### config.mk
export PLATFORM = asap7
export DESIGN_NAME = countdown_timer
export DESIGN_NICKNAME = d
export VERILOG_FILES = /design/src/rtl/countdown_timer.sv
export SDC_FILE = /design/constraint.sdc
export NUM_CORES = 1
export LEC_CHECK = 0
export BUFFER_PORTS_ARGS = -buffer_cell BUFx2_ASAP7_75t_R
export CORE_ASPECT_RATIO = 1.2
export CORE_MARGIN = 1.5
export CORE_UTILIZATION = 42
export CORNER = TC
export CTS_CLUSTER_DIAMETER = 5
export DETAILED_ROUTE_END_ITERATION = 8
export MAX_ROUTING_LAYER = M5
export PLACE_DENSITY_LB_ADDON = 0.2
export SLEW_MARGIN = 20
export SYNTH_ARGS = -nofsm -noshare
export SYNTH_HDL_FRONTEND = slang
export SYNTH_SLANG_ARGS = --single-unit
export TNS_END_PERCENT = 50
### constraint.sdc
# times in ps, capacitances in fF
create_clock -name clk -period 677 [get_ports clk]
set_input_delay 135.4 -clock clk [delete_from_list [all_inputs] [get_ports clk]]
set_output_delay 135.4 -clock clk [all_outputs]
set_load 1 [all_outputs]
### src/rtl/countdown_timer.sv
// Hours:minutes:seconds down-counter with switch preset, hold, expiry pulse and timed buzzer.
// Registered outputs; one edge from switch/tick to count/state update, synchronous active-low reset.
module countdown_timer #(
  parameter int H_MAX     = 24,
  parameter int M_MAX     = 60,
  parameter int ALARM_LEN = 10
) (
  input  logic        clk,
  input  logic        rst,
  input  logic        tick,
  input  logic [17:0] SW,
  output logic [4:0]  hour,
  output logic [5:0]  minute,
  output logic [5:0]  second,
  output logic        running,
  output logic        done,
  output logic        buzz
);

  localparam logic [4:0] H_TOP = 5'(H_MAX - 1);
  localparam logic [5:0] M_TOP = 6'(M_MAX - 1);
  localparam int         AW    = $clog2(ALARM_LEN + 1);
  localparam logic [AW-1:0] A_LAST = AW'(ALARM_LEN - 1);

  typedef enum logic [1:0] {IDLE, RUN, HOLD, EXPIRED} state_t;

  state_t        state_q;
  logic [4:0]    hour_q;
  logic [5:0]    minute_q, second_q;
  logic          running_q, done_q, buzz_q;
  logic [AW-1:0] alarm_q;

  logic          hold, load, ack;
  logic [4:0]    load_hr_d;
  logic [5:0]    load_min_d;
  logic          load_zero_d;
  logic [4:0]    hour_d;
  logic [5:0]    minute_d, second_d;
  logic          last_sec_d;
  logic          unused_sw;

  assign hold      = SW[0];
  assign load      = SW[1];
  assign ack       = SW[13];
  assign unused_sw = ^SW[17:14];

  always_comb begin
    load_hr_d   = (SW[12:8] > H_TOP) ? H_TOP : SW[12:8];
    load_min_d  = (SW[7:2]  > M_TOP) ? M_TOP : SW[7:2];
    load_zero_d = (load_hr_d == 5'd0) && (load_min_d == 6'd0);
    last_sec_d  = (hour_q == 5'd0) && (minute_q == 6'd0) && (second_q == 6'd1);
  end

  // Borrow chain; only used in RUN where the count is known to be nonzero.
  always_comb begin
    hour_d   = hour_q;
    minute_d = minute_q;
    second_d = second_q - 6'd1;
    if (second_q == 6'd0) begin
      second_d = M_TOP;
      if (minute_q == 6'd0) begin
        minute_d = M_TOP;
        hour_d   = hour_q - 5'd1;
      end else begin
        minute_d = minute_q - 6'd1;
      end
    end
  end

  always_ff @(posedge clk) begin
    if (!rst) begin
      state_q   <= IDLE;
      hour_q    <= '0;
      minute_q  <= '0;
      second_q  <= '0;
      running_q <= 1'b0;
      done_q    <= 1'b0;
      buzz_q    <= 1'b0;
      alarm_q   <= '0;
    end else begin
      done_q <= 1'b0;
      if (load) begin
        hour_q   <= load_hr_d;
        minute_q <= load_min_d;
        second_q <= '0;
        buzz_q   <= 1'b0;
        alarm_q  <= '0;
        if (load_zero_d) begin
          state_q   <= IDLE;
          running_q <= 1'b0;
        end else if (hold) begin
          state_q   <= HOLD;
          running_q <= 1'b0;
        end else begin
          state_q   <= RUN;
          running_q <= 1'b1;
        end
      end else begin
        case (state_q)
          RUN: begin
            if (hold) begin
              state_q   <= HOLD;
              running_q <= 1'b0;
            end else if (tick) begin
              if (last_sec_d) begin
                second_q  <= '0;
                state_q   <= EXPIRED;
                running_q <= 1'b0;
                done_q    <= 1'b1;
                buzz_q    <= 1'b1;
                alarm_q   <= '0;
              end else begin
                hour_q   <= hour_d;
                minute_q <= minute_d;
                second_q <= second_d;
              end
            end
          end
          HOLD: begin
            if (!hold) begin
              state_q   <= RUN;
              running_q <= 1'b1;
            end
          end
          EXPIRED: begin
            if (ack) begin
              state_q <= IDLE;
              buzz_q  <= 1'b0;
              alarm_q <= '0;
            end else if (tick) begin
              if (alarm_q == A_LAST) begin
                state_q <= IDLE;
                buzz_q  <= 1'b0;
                alarm_q <= '0;
              end else begin
                alarm_q <= alarm_q + 1'b1;
              end
            end
          end
          default: ;
        endcase
      end
    end
  end

  assign hour    = hour_q;
  assign minute  = minute_q;
  assign second  = second_q;
  assign running = running_q;
  assign done    = done_q;
  assign buzz    = buzz_q;

endmodule

==> impl_metrics.tcl <==
set metrics [dict create \
    route.detailed.drc 0 \
    cts_hold_buf 0 \
    synth_warnings 1 \
    worst_pin_slew_ps 106 \
    critical_path_class "input pin to register" \
    cts_buffer_depth 2 \
    drt_iter0_markers 47 \
    finalNetCount 261 \
    final.setup_skew_ps 6.11 \
    arrival_ps 412 \
    ff2ff_path_depth 5 \
    cts_made_buffers 3 \
    clk_pin_slew_ps 47 \
    critical_path_required_ps 718 \
    grt_max_degree 21 \
    gr-total-overflow 0 \
    portBuffers 36 \
    wl_per_cell_um 1.60 \
    syn_inst 207 \
    seq_area_frac_synth_pct 30.6 \
    worstHoldEndpoint "alarm_q[2]" \
    hpwl_um 379 \
    yosysTopAreaCell "DFFHQNx1" \
    core-area_um2 56.4 \
    cts.sinks 26 \
    cts_root_buf "BUFx2" \
    synth_ff_type "DFFHQNx1" \
    critPathMaxStageDelay_ps 62 \
    period_share_pct 54.8 \
    synthTopCellsByCount "INVx1 (33), DFFHQNx1 (26), AND3x1 (19)" \
    status "completed" \
    power.total_mw 0.107 \
    crit_path_start_kind "input pin" \
    ios 41 \
    initial_utilization_pct 44.0 \
    hold_start "alarm_q[2]" \
    ys_ff_latch 26 \
    die_w_um 10.0 \
    ys_top_cells_by_area "DFFHQNx1 (31%), AND3x1 (6.7%), INVx1 (5.8%)" \
    timing.slew.headroom_pct 67.0 \
    cts_tree "built" \
    grt_pass1_vias 1825 \
    setup_viol 0 \
    ir_drop_uv 896 \
    die_h_um 11.4 \
    htree_levels 1 \
    crit_path_end_kind "register" \
    slowest_stage "INVx1" \
    avgSynthCellArea_um2 0.120 \
    rows 30 \
    die-area_um2 114 \
    path_max_fanout 18 \
    wl_m2_um 201 \
    hold_path.class "register to register" \
    intPower_mw 0.0710 \
    min_path_cells 1 \
    cap_viol_max_count 0 \
    fin_setup_tns_ps 0 \
    layout-drive-gt1-share_pct 41.0 \
    area_growth_pct 15.8 \
    firstDrtPassIters 3 \
    p_sw_share_pct 33.3 \
    routabilityCongestion 0.601 \
    viasPerCell 6.19 \
    pwr-share-comb_pct 30.0 \
    synthDistinctLibCells 36 \
    postRouteAntennaNets 0 \
    seqPwrFrac_pct 50.7 \
    cts_setup_buffers 0 \
    place_area_um2 28.4 \
    grt_pass1_wl_um 807 \
    timing.rr.end "hour[4]" \
    finalCriticalPeriod_ps 371 \
    syn_nets 228 \
    synth_top_area_share_pct 30.6 \
    p_sw_mw 0.0355 \
    rrSetupSlack_ps 347 \
    syn_area_um2 24.8 \
    p_per_area_nw_per_um2 3710 \
    drt_wl_total_um 477 \
    cp_cell_sequence "BUFx2, INVx1, AND4x1, OR5x1, AO22x1, NAND2x1, OA211x2" \
    yosysMostFrequentCell "INVx1" \
    whs_ps 51.6 \
    max_clock_freq_mhz 2690 \
    design_area_um2 28.7 \
    clk_latency_ps 54 \
    wl_m3_um 227 \
    drv_slew 0 \
    async_flop_share_pct 0 \
    p_leak_nw 24.5 \
    final_core_util_pct 50.9 \
    cts_resized 0 \
    r2r_start "state_q[1]" \
    crit_start "SW[1]" \
    rsz0062_at_grt "false" \
    vias 1850 \
    grt_usage_pct 6.86 \
    hold_violations 0 \
    n_antenna_cell 0 \
    p_clk_share_pct 19.3 \
    wl_m4_um 26 \
]
-- how the worst max path moves through the flow --
stage | cells past startpoint | slack [ps] | end
3_3_place_gp | 7 | 243 | state_q[1]
5_1_grt | 7 | 297 | state_q[1]
3_5_place_dp | 7 | 244 | state_q[1]
2_1_floorplan | 7 | 325 | state_q[1]
6_report | 7 | 306 | state_q[1]
4_1_cts | 7 | 305 | state_q[1]
-- power by group through the flow --
stage | registers (mW) | logic (mW) | clock network [mW]
after global routing | 0.0544 | 0.0339 | 0.0220
after detailed placement | 0.0561 | 0.0320 | 0
after global placement | 0.0562 | 0.0320 | 0
after floorplan | 0.0538 | 0.0290 | 0
after CTS | 0.0540 | 0.0321 | 0.0205
final | 0.0540 | 0.0320 | 0.0205
-- registers in the layout, indices dropped and copies added (netlist names) --
register	count
minute	6
second	6
hour	5
alarm_q	4
state_q	2
buzz	1
done	1
running	1
-- through the flow --
| stage | std cells | setup WS, ps |
|---|---|---|
| floorplan | 207 | 325 |
| global placement | 295 | 243 |
| detailed placement | 295 | 244 |
| CTS | 299 | 305 |
| global route | 299 | 297 |
| finish | 299 | 306 |
-- placed cells by master, fill, tap and decap left out, types with 2 or more instances in the layout --
master	instances
NAND2x1	13
NOR2x1	7
XNOR2x2	6
OA211x2	10
OR5x1	3
AND3x1	19
INVx1	33
OA21x2	9
AOI21x1	4
AO21x1	11
AO32x1	2
OR3x1	3
NAND3x1	3
AND4x1	3
AND2x2	16
OAI22x1	2
OA22x2	3
DFFHQNx1	26
AND5x1	3
AO221x2	2
OAI21x1	2
OR4x1	5
BUFx2	39
OR2x2	4
-- cell type report --
cell class,count,area [µm²]
sequential,26,7.58
inverter,35,1.60
multi-input combinational,138,14.9
tap,60,1.75
timing repair buffer,36,2.62
clock inverter,1,0.0729
fill,316,27.7
clock buffer,3,0.219
-- logic make-up (layout without fill, tap and decap cells) --
family / count (synthesis) / in the layout / share of synthesized area (%)
and+or+nand+nor: 83 / 83 / 33.0
DFF: 26 / 26 / 30.6
buffers and inverters: 43 / 75 / 9.47
xor gates and xnor gates: 8 / 8 / 5.23
AOI/OAI and AO/OA: 47 / 47 / 21.8
-- routing by layer --
layer	share of wire [%]	track usage [%]	vias up
M1	-	-	776
M2	42	11.6	975
M3	48	10.5	78
M4	5.5	1.42	21
M5	4.6	2.09	0
M6	0	-	0
M7	0	-	-
-- critical path: cells and delay by family --
kind / cells / cell delay (ps)
AND/OR/NAND/NOR: 3 / 101
buffers and inverters: 2 / 104
AO/OA/AOI/OAI: 2 / 69
No activity file was read; power rests on OpenSTA's default activity.
